`config.mk`:
```
export PLATFORM = asap7
export DESIGN_NAME = pe_link_arbiter_flat
export DESIGN_NICKNAME = d
export VERILOG_FILES = /design/src/rtl/pe_link_arbiter_if.sv /design/src/rtl/pe_link_arbiter.sv /design/src/flat_wrapper.sv
export SDC_FILE = /design/constraint.sdc
export NUM_CORES = 1
export LEC_CHECK = 0
export ABC_CLOCK_PERIOD_IN_PS = 430
export BUFFER_PORTS_ARGS = -buffer_cell BUFx2_ASAP7_75t_R
export CAP_MARGIN = 30
export CORE_MARGIN = 0.75
export CORE_UTILIZATION = 32
export CORNER = TC
export CTS_BUF_LIST = BUFx4_ASAP7_75t_R BUFx8_ASAP7_75t_R
export DETAILED_ROUTE_END_ITERATION = 16
export PLACE_DENSITY = 0.53
export SLEW_MARGIN = 20
export SYNTH_ARGS = -nofsm -noshare
export SYNTH_HDL_FRONTEND = slang
export SYNTH_SLANG_ARGS = --single-unit
```
`constraint.sdc`:
```
# times in ps, capacitances in fF
create_clock -name clk -period 430 [get_ports clk]
set_input_delay 43 -clock clk [delete_from_list [all_inputs] [get_ports clk]]
set_output_delay 43 -clock clk [all_outputs]
set_load 2 [all_outputs]
```
`src/rtl/pe_link_arbiter_if.sv`:
```
// Link-side bundle for pe_link_arbiter: the two flit sources, router handshake and output register.
// The slave modport is the arbiter; the master modport is the PE/router side that drives it.
package my_pkg;
   parameter int PACKET_LENGTH = 16;
endpackage

interface pe_link_arbiter_if #(parameter int PKT_W = my_pkg::PACKET_LENGTH);
   logic             req_vld;
   logic [PKT_W-1:0] req_pkt;
   logic             req_pop;
   logic             rsp_vld;
   logic [PKT_W-1:0] rsp_pkt;
   logic             rsp_pop;
   logic             hold;
   logic             read;
   logic             vld_out;
   logic [PKT_W-1:0] dout;
   logic             last_src;

   modport master (
      output req_vld, req_pkt, rsp_vld, rsp_pkt, hold, read,
      input  req_pop, rsp_pop, vld_out, dout, last_src
   );

   modport slave (
      input  req_vld, req_pkt, rsp_vld, rsp_pkt, hold, read,
      output req_pop, rsp_pop, vld_out, dout, last_src
   );
endinterface

```
`src/rtl/pe_link_arbiter.sv`:
```
// Response-priority arbiter for the PE router output link, with a bounded response burst
// so a waiting request always gets a slot, and a registered output stage.
//
// state     | meaning
// RESP_FAV  | responses win; burst_cnt counts rsp grants taken while a request waits
// REQ_FORCE | burst limit reached; the waiting request wins the next grant
module pe_link_arbiter #(
   parameter int PKT_W          = my_pkg::PACKET_LENGTH,
   parameter int MAX_RESP_BURST = 4,
   parameter int CNT_W          = 16
) (
   input  logic             clk,
   input  logic             arst_n,
   pe_link_arbiter_if.slave lnk,
   output logic             busy,
   output logic [CNT_W-1:0] req_grants,
   output logic [CNT_W-1:0] rsp_grants
);

   typedef enum logic {
      RESP_FAV  = 1'b0,
      REQ_FORCE = 1'b1
   } state_t;

   localparam logic [3:0] MAX_B = 4'(MAX_RESP_BURST);

   state_t     state;
   logic [3:0] burst_cnt;
   logic       can_load;
   logic       grant_req;
   logic       grant_rsp;

   assign can_load = !lnk.hold && (!lnk.vld_out || lnk.read);

   always_comb begin
      grant_req = 1'b0;
      grant_rsp = 1'b0;
      if (can_load) begin
         if (state == RESP_FAV) begin
            grant_rsp = lnk.rsp_vld;
            grant_req = !lnk.rsp_vld && lnk.req_vld;
         end else begin
            grant_req = lnk.req_vld;
            grant_rsp = !lnk.req_vld && lnk.rsp_vld;
         end
      end
   end

   assign lnk.req_pop = grant_req;
   assign lnk.rsp_pop = grant_rsp;
   assign busy        = lnk.vld_out | lnk.req_vld | lnk.rsp_vld;

   always_ff @(posedge clk or negedge arst_n) begin
      if (!arst_n) begin
         state        <= RESP_FAV;
         burst_cnt    <= '0;
         lnk.vld_out  <= 1'b0;
         lnk.dout     <= '0;
         lnk.last_src <= 1'b0;
         req_grants   <= '0;
         rsp_grants   <= '0;
      end else begin
         if (can_load) begin
            case (state)
               RESP_FAV: begin
                  if (grant_req) begin
                     burst_cnt <= '0;
                  end else if (grant_rsp && lnk.req_vld) begin
                     burst_cnt <= burst_cnt + 4'd1;
                     if (burst_cnt + 4'd1 == MAX_B)
                        state <= REQ_FORCE;
                  end
               end
               REQ_FORCE: begin
                  // A rsp grant here means the request withdrew; either way the burst is over.
                  if (grant_req || grant_rsp) begin
                     burst_cnt <= '0;
                     state     <= RESP_FAV;
                  end
               end
               default: state <= RESP_FAV;
            endcase
         end

         if (grant_req || grant_rsp) begin
            lnk.vld_out  <= 1'b1;
            lnk.dout     <= grant_rsp ? lnk.rsp_pkt : lnk.req_pkt;
            lnk.last_src <= grant_rsp;
         end else if (lnk.read) begin
            lnk.vld_out <= 1'b0;
         end

         if (grant_req && req_grants != {CNT_W{1'b1}})
            req_grants <= req_grants + 1'b1;
         if (grant_rsp && rsp_grants != {CNT_W{1'b1}})
            rsp_grants <= rsp_grants + 1'b1;
      end
   end

endmodule

```
`src/flat_wrapper.sv`:
```
// flat-port wrapper written by rule: the top's interface ports become plain ports
module pe_link_arbiter_flat 
#(
   parameter int PKT_W          = my_pkg::PACKET_LENGTH,
   parameter int MAX_RESP_BURST = 4,
   parameter int CNT_W          = 16
)
  (clk, arst_n, busy, req_grants, rsp_grants, lnk_req_vld, lnk_req_pkt, lnk_rsp_vld, lnk_rsp_pkt, lnk_hold, lnk_read, lnk_req_pop, lnk_rsp_pop, lnk_vld_out, lnk_dout, lnk_last_src);
  pe_link_arbiter_if #(.PKT_W(PKT_W)) lnk_i ();
  input  logic clk;
  input  logic arst_n;
  output logic busy;
  output logic [CNT_W-1:0] req_grants;
  output logic [CNT_W-1:0] rsp_grants;
  input wire logic [$bits(lnk_i.req_vld)-1:0] lnk_req_vld;
  input wire logic [$bits(lnk_i.req_pkt)-1:0] lnk_req_pkt;
  input wire logic [$bits(lnk_i.rsp_vld)-1:0] lnk_rsp_vld;
  input wire logic [$bits(lnk_i.rsp_pkt)-1:0] lnk_rsp_pkt;
  input wire logic [$bits(lnk_i.hold)-1:0] lnk_hold;
  input wire logic [$bits(lnk_i.read)-1:0] lnk_read;
  output wire logic [$bits(lnk_i.req_pop)-1:0] lnk_req_pop;
  output wire logic [$bits(lnk_i.rsp_pop)-1:0] lnk_rsp_pop;
  output wire logic [$bits(lnk_i.vld_out)-1:0] lnk_vld_out;
  output wire logic [$bits(lnk_i.dout)-1:0] lnk_dout;
  output wire logic [$bits(lnk_i.last_src)-1:0] lnk_last_src;
  assign lnk_i.req_vld = lnk_req_vld;
  assign lnk_i.req_pkt = lnk_req_pkt;
  assign lnk_i.rsp_vld = lnk_rsp_vld;
  assign lnk_i.rsp_pkt = lnk_rsp_pkt;
  assign lnk_i.hold = lnk_hold;
  assign lnk_i.read = lnk_read;
  assign lnk_req_pop = lnk_i.req_pop;
  assign lnk_rsp_pop = lnk_i.rsp_pop;
  assign lnk_vld_out = lnk_i.vld_out;
  assign lnk_dout = lnk_i.dout;
  assign lnk_last_src = lnk_i.last_src;
  pe_link_arbiter #(.PKT_W(PKT_W), .MAX_RESP_BURST(MAX_RESP_BURST), .CNT_W(CNT_W)) u_core (.clk(clk), .arst_n(arst_n), .lnk(lnk_i), .busy(busy), .req_grants(req_grants), .rsp_grants(rsp_grants));
endmodule
```
# Yosys cells after proc, flatten, opt, wreduce, memory -nomap -nowiden
# Cells that the tools add are included.
# totals
wordCells	48
ff_bits	55
inputBits	38
output_inout_bits	53
# op_classes
n_addsub	3
eq_ne	5
bitwise	3
n_mux	16
reduce_logical	14
# op_table
operator	count
$add A16 B1 Y16 const B	2
$ne A16 B16 Y1 const B	2
$mux W16	1
$mux W4	3
$mux W1	10
$pmux W4 S2	1
$logic_and A1 B1 Y1	6
$add A4 B1 Y4 const B	1
$eq A4 B3 Y1 const B	1
$logic_not A1 Y1	4
$ne A3 B2 Y1 const B	1
$reduce_and A3 Y1	1
$logic_or A1 B1 Y1	2
$ne A2 B2 Y1 const B	1
$or A1 B1 Y1	2
$pmux W1 S2	1
$reduce_bool A2 Y1	1
$not A1 Y1	1

# Longest topological paths before layout
# Gate-level depths: netlist of the first run.
# depth
ltp_word	8
mapped_depth	7
depth_no_buf	6

# Least setup slack after synthesis of the first run
# Ideal clock, no wire load.
# synth_path
path_kind	register -> register
startpoint	register u_core.state
endpoint	register u_core.req_grants[15]
slack_ps	115.4
setup_ps	27.8
path_buffers	1
arrival_time_ps	286.8
synth_period_minus_slack_ps	314.6
stages_incl_launch_ff	7
t_required_ps	402.2
cell_sequence	DFFASRHQNx1 AND2x2 OR4x1 OR4x1 BUFx3 OR5x1 OAI21x1
# synth_via
elab_chain_len	3
# synth_lines
element	line_no	source
start, declared	pe_link_arbiter.sv:27	state_t state;
start signal, assigned	pe_link_arbiter.sv:55	state <= RESP_FAV;
start signal, assigned	pe_link_arbiter.sv:71	state <= REQ_FORCE;
start signal, assigned	pe_link_arbiter.sv:78	state <= RESP_FAV;
$mux W1	pe_link_arbiter.sv:39	if (state == RESP_FAV) begin
$mux W1	pe_link_arbiter.sv:38	if (can_load) begin
$logic_and A1 B1 Y1	pe_link_arbiter.sv:93	if (grant_req && req_grants != {CNT_W{1'b1}})
end signal, assigned	pe_link_arbiter.sv:94	req_grants <= req_grants + 1'b1;
end, declared	pe_link_arbiter.sv:16	output logic [CNT_W-1:0] req_grants,
# No other way between the ends.
# A chain may end at the register's enable or synchronous reset.

# Final worst setup path of the first run
# layout_path
startpoint	register u_core.state
endpoint	output port lnk_rsp_pop
# layout_via
elab_chain_len	2
# layout_lines
element	line_no	source
$mux W1	pe_link_arbiter.sv:39	
$mux W1	pe_link_arbiter.sv:38	
end, declared	flat_wrapper.sv:22	output wire logic [$bits(lnk_i.rsp_pop)-1:0] lnk_rsp_pop;
# No other way between the ends.

==> results list, run 1 <==
- For this block, the routed nets add up to ~960 um of wire.
- Cell at the root of the clock tree: BUFx4_ASAP7_75t_R
* Inserted Clock Buffers: 5
* FF-to-FF setup slack: about 100 ps
* Die height: about 13 um
* Worst hold slack after final layout: roughly 14 ps
- The synthesized netlist devotes 0% of its cell area to adder and majority cells.
- Longest Clk Path Bufs: 2
- OpenSTA, run right after detailed placement, puts the worst setup slack at slightly above 100 ps.
- The floorplan step defined a die boundary enclosing about 170 um2.
* Cell count after synthesis: 293
- The analysis attributes to cell leakage a power of ~38 nW.
* Reg clk slew, reported paths: 31 ps
- Power spread over the standard cell area amounts to 9091 nW/um2.
- TritonCTS built the clock tree.
- Compound-gate portion of the synthesized area: 15.21%
- Outcome: finished, final reports clean
- The layout has 685 filler cells.
* Final sum of negative setup slack: 0 ps
- 91 I/O pins were placed.
* Clock insertion delay at the later pin of the skew report: approximately 62 ps
- Xor/xnor cell area share of the yosys netlist: between 7 and 8%
- Critical setup path kind: flop to primary output
- STA classifies the critical path endpoint as a primary output.
- Total count of max-transition violations in the final report: 0
- The first detailed-routing pass ran for 4 iterations.
- Final worst path period share: 87.43%
* Maximum number of pins on one net before global-route repair: 56
- After routing the design area is between 50 and 60 um2.
- Cell type group with the largest total delay on the critical path: flip-flops
* Sequential share of the synthesized area: about 49%
- Largest stage delay on the critical path: 79 ps
- Total inserted antenna cells: 0
* Site Rows: 42
- Across the VDD grid, the largest voltage drop is 0.002244 V.
* Max-Slew Margin vs Limit: a little under 70%
* Area grow syn2layout: 31.79%
- Summed over all layers, the global routing overflow is 0.
- The min-delay analysis places its worst path in the category input port to asynchronous set/reset pin.
- Worst path cell trace: OA21x2 -> NAND2x1 -> INVx1 -> BUFx2
* Area of the placeable core: ~130 um2
- Post-route DRC violation count: 0
- For the worst setup path, the data required time is 387 ps.
- CP max stage cell: DFFASRHQNx1_ASAP7_75t_R
- Clock skew on the completed layout was measured at around 4.4 ps.
- Number of endpoints with negative hold slack in the final report: 0
- Gpl congestion: roughly 0.54
* Synthesis Warnings: 1
- After synthesis, the largest family of logic cells by area is simple AND/OR/NAND/NOR gates.
* Total via count after detailed routing: between 3000 and 4000
- The initial utilization of the core area, before any placement, comes to 32.63%.
- The detailed router finished its first iteration with 50 violations.
- Count of distinct cell types in the synthesized netlist: 27
- After synthesis the cells add up to 42.56 um2.
* Htree depth: 2
- The clock period could shrink to about 380 ps.
- Unrepaired setup endpoints after global routing: false
* Wire length of the first global-routing pass: roughly 1.5 mm
- Detailed-route vias per instance: between 6 and 7
- Measured along the x axis, the die boundary spans about 13 um.
- Global routing consumed, over all layers together, 7.039% of the routing resources.
* Max-Cap Viols: 0
- Net total in the final layout: slightly below 500
- Once placement finished, the instance area stood at approximately 53 um2.
- Sinks on Clock Net: between 50 and 60
* Vias in the first global route: about 3200
- Bufs and invs on worst path: 2
* Count of buffers inserted at the top-level ports: 90
- Arrival time at the worst endpoint: 333 ps
- Total half-perimeter wirelength after legalization and detailed placement: roughly 700 um
- Dividing the detail-routed wire length by the instance count gives roughly 1.8 um.
- Summing the areas of all and, or, nand and nor instances in the mapped netlist gives between 10% and 20% of the synthesized area.
- The worst setup path is launched from a flop.
* Slew at the pin closest to its max-slew limit: ~100 ps
* Maximum fanout count along the critical path: 20
* Least setup slack across all paths after layout: 54.04 ps
* Residual antenna-violating net count after detailed routing: 0
- Post-synthesis register bit count: 55
* Post-synthesis area per instance: between 0.1 and 0.15 um2
* Ratio of cells with drive above 1 in the final layout: between 40% and 50%
* Final setup viols: 0
- For this run, the top clock speed supported by timing is between 2000 and 3000 MHz.
timing repair:
action                    in CTS  in global routing
hold endpoints to repair      16                 14
gates resized for setup        0                  0
hold buffers                  16                  3
setup buffers                  0                  0
worst paths after layout:
kind                                         endpoint             startpoint  depth (start not counted)
worst max-delay path                      lnk_rsp_pop           u_core.state                          4
worst min-delay path               u_core.lnk.dout[5]                 arst_n                          3
worst max register to register  u_core.req_grants[15]           u_core.state                          5
worst min register to register  u_core.rsp_grants[15]  u_core.rsp_grants[15]                          1
max in group asynchronous         u_core.lnk.dout[14]                 arst_n                          4
min in group clk                  u_core.lnk.dout[13]        lnk_req_pkt[13]                          3
report_power, final:
group	internal, mW	switching (mW)	total [mW]	leakage (nW)
Combinational	0.112	0.0994	0.212	27.5
Sequential	0.187	0.0350	0.222	9.94
Clock	0.0242	0.0517	0.0759	0.853
final cells by class:
| class | count | area, um2 | area share (%) |
|---|---|---|---|
| tie | 55 | 2.406 | 4.289 |
| sequential | 55 | 20.85 | 37.17 |
| clock inverter | 3 | 0.2333 | 0.4159 |
| tap | 84 | 2.449 | 4.367 |
| multi-input combinational | 163 | 18.09 | 32.26 |
| inverter | 63 | 2.756 | 4.913 |
| timing repair buffer | 115 | 8.792 | 15.67 |
| clock buffer | 5 | 0.5103 | 0.9098 |
per-layer routing:
metal / GRT usage [%] / vias up / wire length (um)
M6: 0 / 0 / 0
M1: - / 1252 / -
M5: 2.826 / 0 / 45
M4: 2.371 / 60 / 74
M3: 13.97 / 191 / 458
M7: 0 / - / 0
M2: 15.44 / 1799 / 386
worst min-delay path: cells and delay by family:
kind / cells / cell delay, ps
buffers and inverters: 3 / 66
per-stage QoR:
| step | power (mW) | cells | util (%) |
|---|---|---|---|
| 2_1_floorplan | 0.3726 | 347 | - |
| 3_3_place_gp | 0.4353 | 514 | 40.99 |
| 3_5_place_dp | 0.4358 | 514 | 40.99 |
| 4_1_cts | 0.5131 | 538 | 42.45 |
| 5_1_grt | 0.5325 | 543 | 43.00 |
| 6_report | 0.5099 | 543 | 43.00 |
Yosys cell counts:
library cell | count | share of area, %
OA211x2_ASAP7_75t_R | 1 | 0.27
AND3x1_ASAP7_75t_R | 8 | 1.6
AND2x2_ASAP7_75t_R | 25 | 5.1
OR4x1_ASAP7_75t_R | 14 | 3.4
BUFx2_ASAP7_75t_R | 10 | 1.7
XNOR2x2_ASAP7_75t_R | 18 | 6.8
AO32x1_ASAP7_75t_R | 1 | 0.27
AO21x1_ASAP7_75t_R | 5 | 1.0
OR5x1_ASAP7_75t_R | 8 | 2.2
NOR2x1_ASAP7_75t_R | 6 | 1.2
AOI22x1_ASAP7_75t_R | 1 | 0.34
OR3x1_ASAP7_75t_R | 10 | 2.1
NOR3x1_ASAP7_75t_R | 1 | 0.38
OR2x2_ASAP7_75t_R | 4 | 0.82
INVx1_ASAP7_75t_R | 63 | 6.5
AO221x1_ASAP7_75t_R | 17 | 5.8
AND5x1_ASAP7_75t_R | 2 | 0.55
AOI21x1_ASAP7_75t_R | 2 | 0.55
NAND2x1_ASAP7_75t_R | 6 | 1.2
OA21x2_ASAP7_75t_R | 22 | 5.3
TIEHIx1_ASAP7_75t_R | 1 | 0.10
BUFx3_ASAP7_75t_R | 1 | 0.21
AND4x1_ASAP7_75t_R | 3 | 0.72
NAND3x1_ASAP7_75t_R | 1 | 0.38
OAI21x1_ASAP7_75t_R | 6 | 1.6
XNOR2x1_ASAP7_75t_R | 2 | 0.82
DFFASRHQNx1_ASAP7_75t_R | 55 | 49
registers in the layout, summed over array words and instances (netlist names):
name / cells
u_core.lnk.last_src: 1
u_core.req_grants: 16
u_core.rsp_grants: 16
u_core.state: 1
u_core.lnk.dout: 16
u_core.lnk.vld_out: 1
u_core.burst_cnt: 4
logic make-up (layout without fill, tap and decap cells):
family / after synthesis / in the layout
XOR/XNOR: 20 / 20
flip-flops: 55 / 55
other: 1 / 55
AO/OA/AOI/OAI: 55 / 55
AND/OR/NAND/NOR: 88 / 88
buffers and inverters: 74 / 186
cell usage in the layout (no fill, tap or decap), types with 8 or more instances in the layout:
cell                     synthesis  routed
OR5x1_ASAP7_75t_R                8       8
OA21x2_ASAP7_75t_R              22      22
AO221x1_ASAP7_75t_R             17      17
OR3x1_ASAP7_75t_R               10      10
BUFx2_ASAP7_75t_R               10     109
XNOR2x2_ASAP7_75t_R             18      18
INVx1_ASAP7_75t_R               63      63
AND3x1_ASAP7_75t_R               8       8
DFFASRHQNx1_ASAP7_75t_R         55      55
TIEHIx1_ASAP7_75t_R              1      55
OR4x1_ASAP7_75t_R               14      14
AND2x2_ASAP7_75t_R              25      25
Note: power is estimated with default switching activity, not from simulation.
==> run 2, diff against run 1 <==
- ABC_CLOCK_PERIOD_IN_PS: 430 -> 320
- CAP_MARGIN: 30 -> 15
- CORE_UTILIZATION: 32 -> 45
- PLACE_DENSITY: 0.53 -> 0.73
- clock period: 430 -> 320 ps (I/O delays scaled with it)
==> run 2 against run 1 <==
  * Sequential power up 32%
  * Die area down 26%
  * Wire length down 8.8%
  * Utilization up 20 points
  * Setup slack worse by 39 ps
  * Combinational power up 42%
  * Global-route usage up 1.7 points
  * Sequential share of layout area down 0.68 points
  * Clock skew up 0.38 ps
  * Via count up 3.0%
  * Highest routed layer unchanged
==> results list, run 2 (same netlist as run 1, synthesis figures left out) <==
* Initial core utilization: 46.59% (+14 points)
- Grt total ovfl: 0 (unchanged)
- TritonCTS built the clock tree.
- The detailed-route via count was 3400 (+3.0%).
- In the final layout, the registers with the most flip-flops are u_core.lnk.dout (16), u_core.req_grants (16), u_core.rsp_grants (16).
- The number of nets at the end of the flow came to 511 (+3.0%).
* Final sum of negative setup slack: 0 ps (unchanged)
- Max-Slew Margin vs Limit: 79.76% (+12 points)
- Final worst path period share: about 95%
- The number of H-tree levels was 2 (unchanged).
* M4 Wirelength: 97 um (+31%)
- Reported leakage power: 41.11 nW (+7.3%)
* Detailed-route vias per instance: 6.250 (+2.8%)
- Ratio of cells with drive above 1 in the final layout: 44.09% (+2.0 points)
* Final setup viols: 0 (unchanged)
- The run finished with clean final reports.
- The height of the chip was 11.22 um (-14%).
* FMAX: around 3300 MHz
- The overall die area came to 126.0 um2 (-26%).
- Length of routed wiring on M2: 296 um (-23%)
- Total inserted antenna cells: 0 (unchanged)
- The top-level I/O count came to 91 (unchanged).
- Longest Clk Path Bufs: 2 (unchanged)
- The peak supply drop is 0.003829 V (+71%).
- Arrival time at the worst endpoint: 273 ps (-60 ps)
* Slew at the pin closest to its max-slew limit: 64.77 ps (-39.39 ps)
- Total half-perimeter wirelength after legalization and detailed placement: 661.4 um (-5.2%)
- The source-to-sink clock delay at the later pin of the worst-skew pair came to 59 ps (-2 ps).
* First-pass detailed-route iteration total: 4 (unchanged)
* Proportion of power drawn by the clock network: 14.0% (-0.9 points)
- The number of violations reported at the end of detailed-routing iteration 0 came to 44 (-12%).
* Total Wirelength: 879 um (-8.8%)
* Worst setup timing slack at the placement stage: 24.41 ps (-76.14 ps)
- The core region area is 91.34 um2 (-30%).
* Switching power: 0.2478 mW (+33%)
* Number of fillers in the final layout: 499 (-27%)
- The critical path data required time came to 288 ps (-99 ps).
- Leaving out fill and tap cells, the most frequent cells in the layout are 109 x BUFx2_ASAP7_75t_R, 63 x INVx1_ASAP7_75t_R, 55 x DFFASRHQNx1_ASAP7_75t_R, 55 x TIEHIx1_ASAP7_75t_R, 25 x AND2x2_ASAP7_75t_R.
* Least setup slack across all paths after layout: 15.34 ps (-38.69 ps)
- The final max-slew violation count came to 0 (unchanged).
- After layout, the minimum clock period comes to between 300 and 400 ps.
* Area grow syn2layout: 34.26%
- Cell at the root of the clock tree: BUFx4_ASAP7_75t_R
- Residual antenna-violating net count after detailed routing: 0 (unchanged)
- Internal power of the cells: 0.4440 mW (+37%)
- Gpl congestion: 0.5351 (-0.89%)
- The final standard cell area without fillers is 57.14 um2 (+1.9%).
* Critical path capture point type: primary output
- Critical setup path kind: flop to primary output
- The width of the die is 11.22 um (-14%).
- Unrepaired setup endpoints after global routing: false
- The final-report hold violation count is 0 (unchanged).
* Most common library cell in the layout ignoring fill and taps: BUFx2_ASAP7_75t_R
* Area of the multi-input gates: 18.15 um2 (+0.32%)
* Worst Setup Start Kind: flop
* Wire length of the first global-routing pass: 1.434 mm (-3.4%)
* Reg clk slew, reported paths: 31 ps (about the same)
- Maximum fanout count along the critical path: 18 (-10%)
* Per-cell routed wire length: 1.616 um (-9.0%)
- Clock Skews: 4.751 ps (+0.3778 ps)
- M3 wire length: 443 um (-3.3%)
- The overall global routing resource usage is 8.712% (+1.7 points).
* Count of buffers inserted at the top-level ports: 90 (unchanged)
* Sinks on Clock Net: 55 (unchanged)
- In this run the worst hold path is classified as input port to flop.
- Combined flip-flop and latch cell area: 20.85 um2 (unchanged)
- The post-route DRC violation count was 0 (unchanged).
- The total of max-cap violations is 0 (unchanged).
- The fraction of power spent switching nets came to 35.82% (-0.69 points).
- Power Dens Cells: 12110 nW/um2 (+33%)
- Site Rows: 35 (-17%)
- Vias in the first global route: 3275 (+3.9%)
- Worst hold slack after final layout: 6.755 ps (-7.227 ps)
- Comb pwr share: 43.7% (+2.2 points)
* Inserted Clock Buffers: 5 (unchanged)
* Sequential power share: 42.3% (-1.3 points)
- The total power of the final layout came to 0.6918 mW (+36%).
- The post-placement cell area was 54.11 um2 (+1.2%).
* Maximum number of pins on one net before global-route repair: 56 (unchanged)
## run 2: worst max-delay path: stages (launching register included)
cell and delay, ps:
DFFASRHQNx1_ASAP7_75t_R 69, NOR2x1_ASAP7_75t_R 20, OR4x1_ASAP7_75t_R 47, INVx1_ASAP7_75t_R 21, BUFx6f_ASAP7_75t_R 27, BUFx2_ASAP7_75t_R 26
## run 2: through the flow
step	utilization, %	std cells
2_1_floorplan	-	347
3_3_place_gp	59.23	512
3_5_place_dp	59.23	512
4_1_cts	61.39	536
5_1_grt	62.55	544
6_report	62.55	544
## run 2: what timing repair did
item / 4_1_cts / 5_1_grt
hold endpoints to repair: 16 / 15
pin swaps: 0 / 1
setup endpoints to repair: 1 / 2
setup buffers: 0 / 3
cloned: 0 / 0
gates resized for setup: 1 / 3
hold buffers: 16 / 3
## run 2: path summary, 6_finish.rpt
check	from	to	slack, ps	cells past startpoint
hold reg to reg	u_core.req_grants[14]	u_core.req_grants[15]	55	1
max in group asynchronous	arst_n	u_core.burst_cnt[0]	255	5
setup reg to reg	u_core.req_grants[0]	u_core.req_grants[14]	27	4
setup / recovery	u_core.lnk.vld_out	lnk_req_pop	15	5
hold / removal	lnk_req_pkt[11]	u_core.lnk.dout[11]	7	3
min in group asynchronous	arst_n	u_core.req_grants[0]	11	4
## run 2: final cells by class
| type | instances | share of cell area (%) |
|---|---|---|
| timing repair buffer | 130 | 17.84 |
| tie | 55 | 4.210 |
| inverter | 63 | 4.823 |
| clock buffer | 5 | 0.8931 |
| clock inverter | 3 | 0.4083 |
| multi-input combinational | 163 | 31.77 |
| sequential | 55 | 36.49 |
| tap | 70 | 3.572 |
## run 2: power by group through the flow
stage | Clock [mW] | Combinational [mW] | Sequential [mW]
2_1_floorplan | 0 | 0.202 | 0.299
6_report | 0.0968 | 0.302 | 0.293
5_1_grt | 0.105 | 0.319 | 0.296
3_5_place_dp | 0 | 0.295 | 0.299
4_1_cts | 0.0997 | 0.300 | 0.293
3_3_place_gp | 0 | 0.292 | 0.297
## run 2: per-layer routing
layer | global-route usage [%] | share of wire, %
M3 | 18.69 | 50
M6 | 0 | 0
M2 | 18.65 | 34
M4 | 2.747 | 11
M7 | 0 | 0
M5 | 2.282 | 4.7
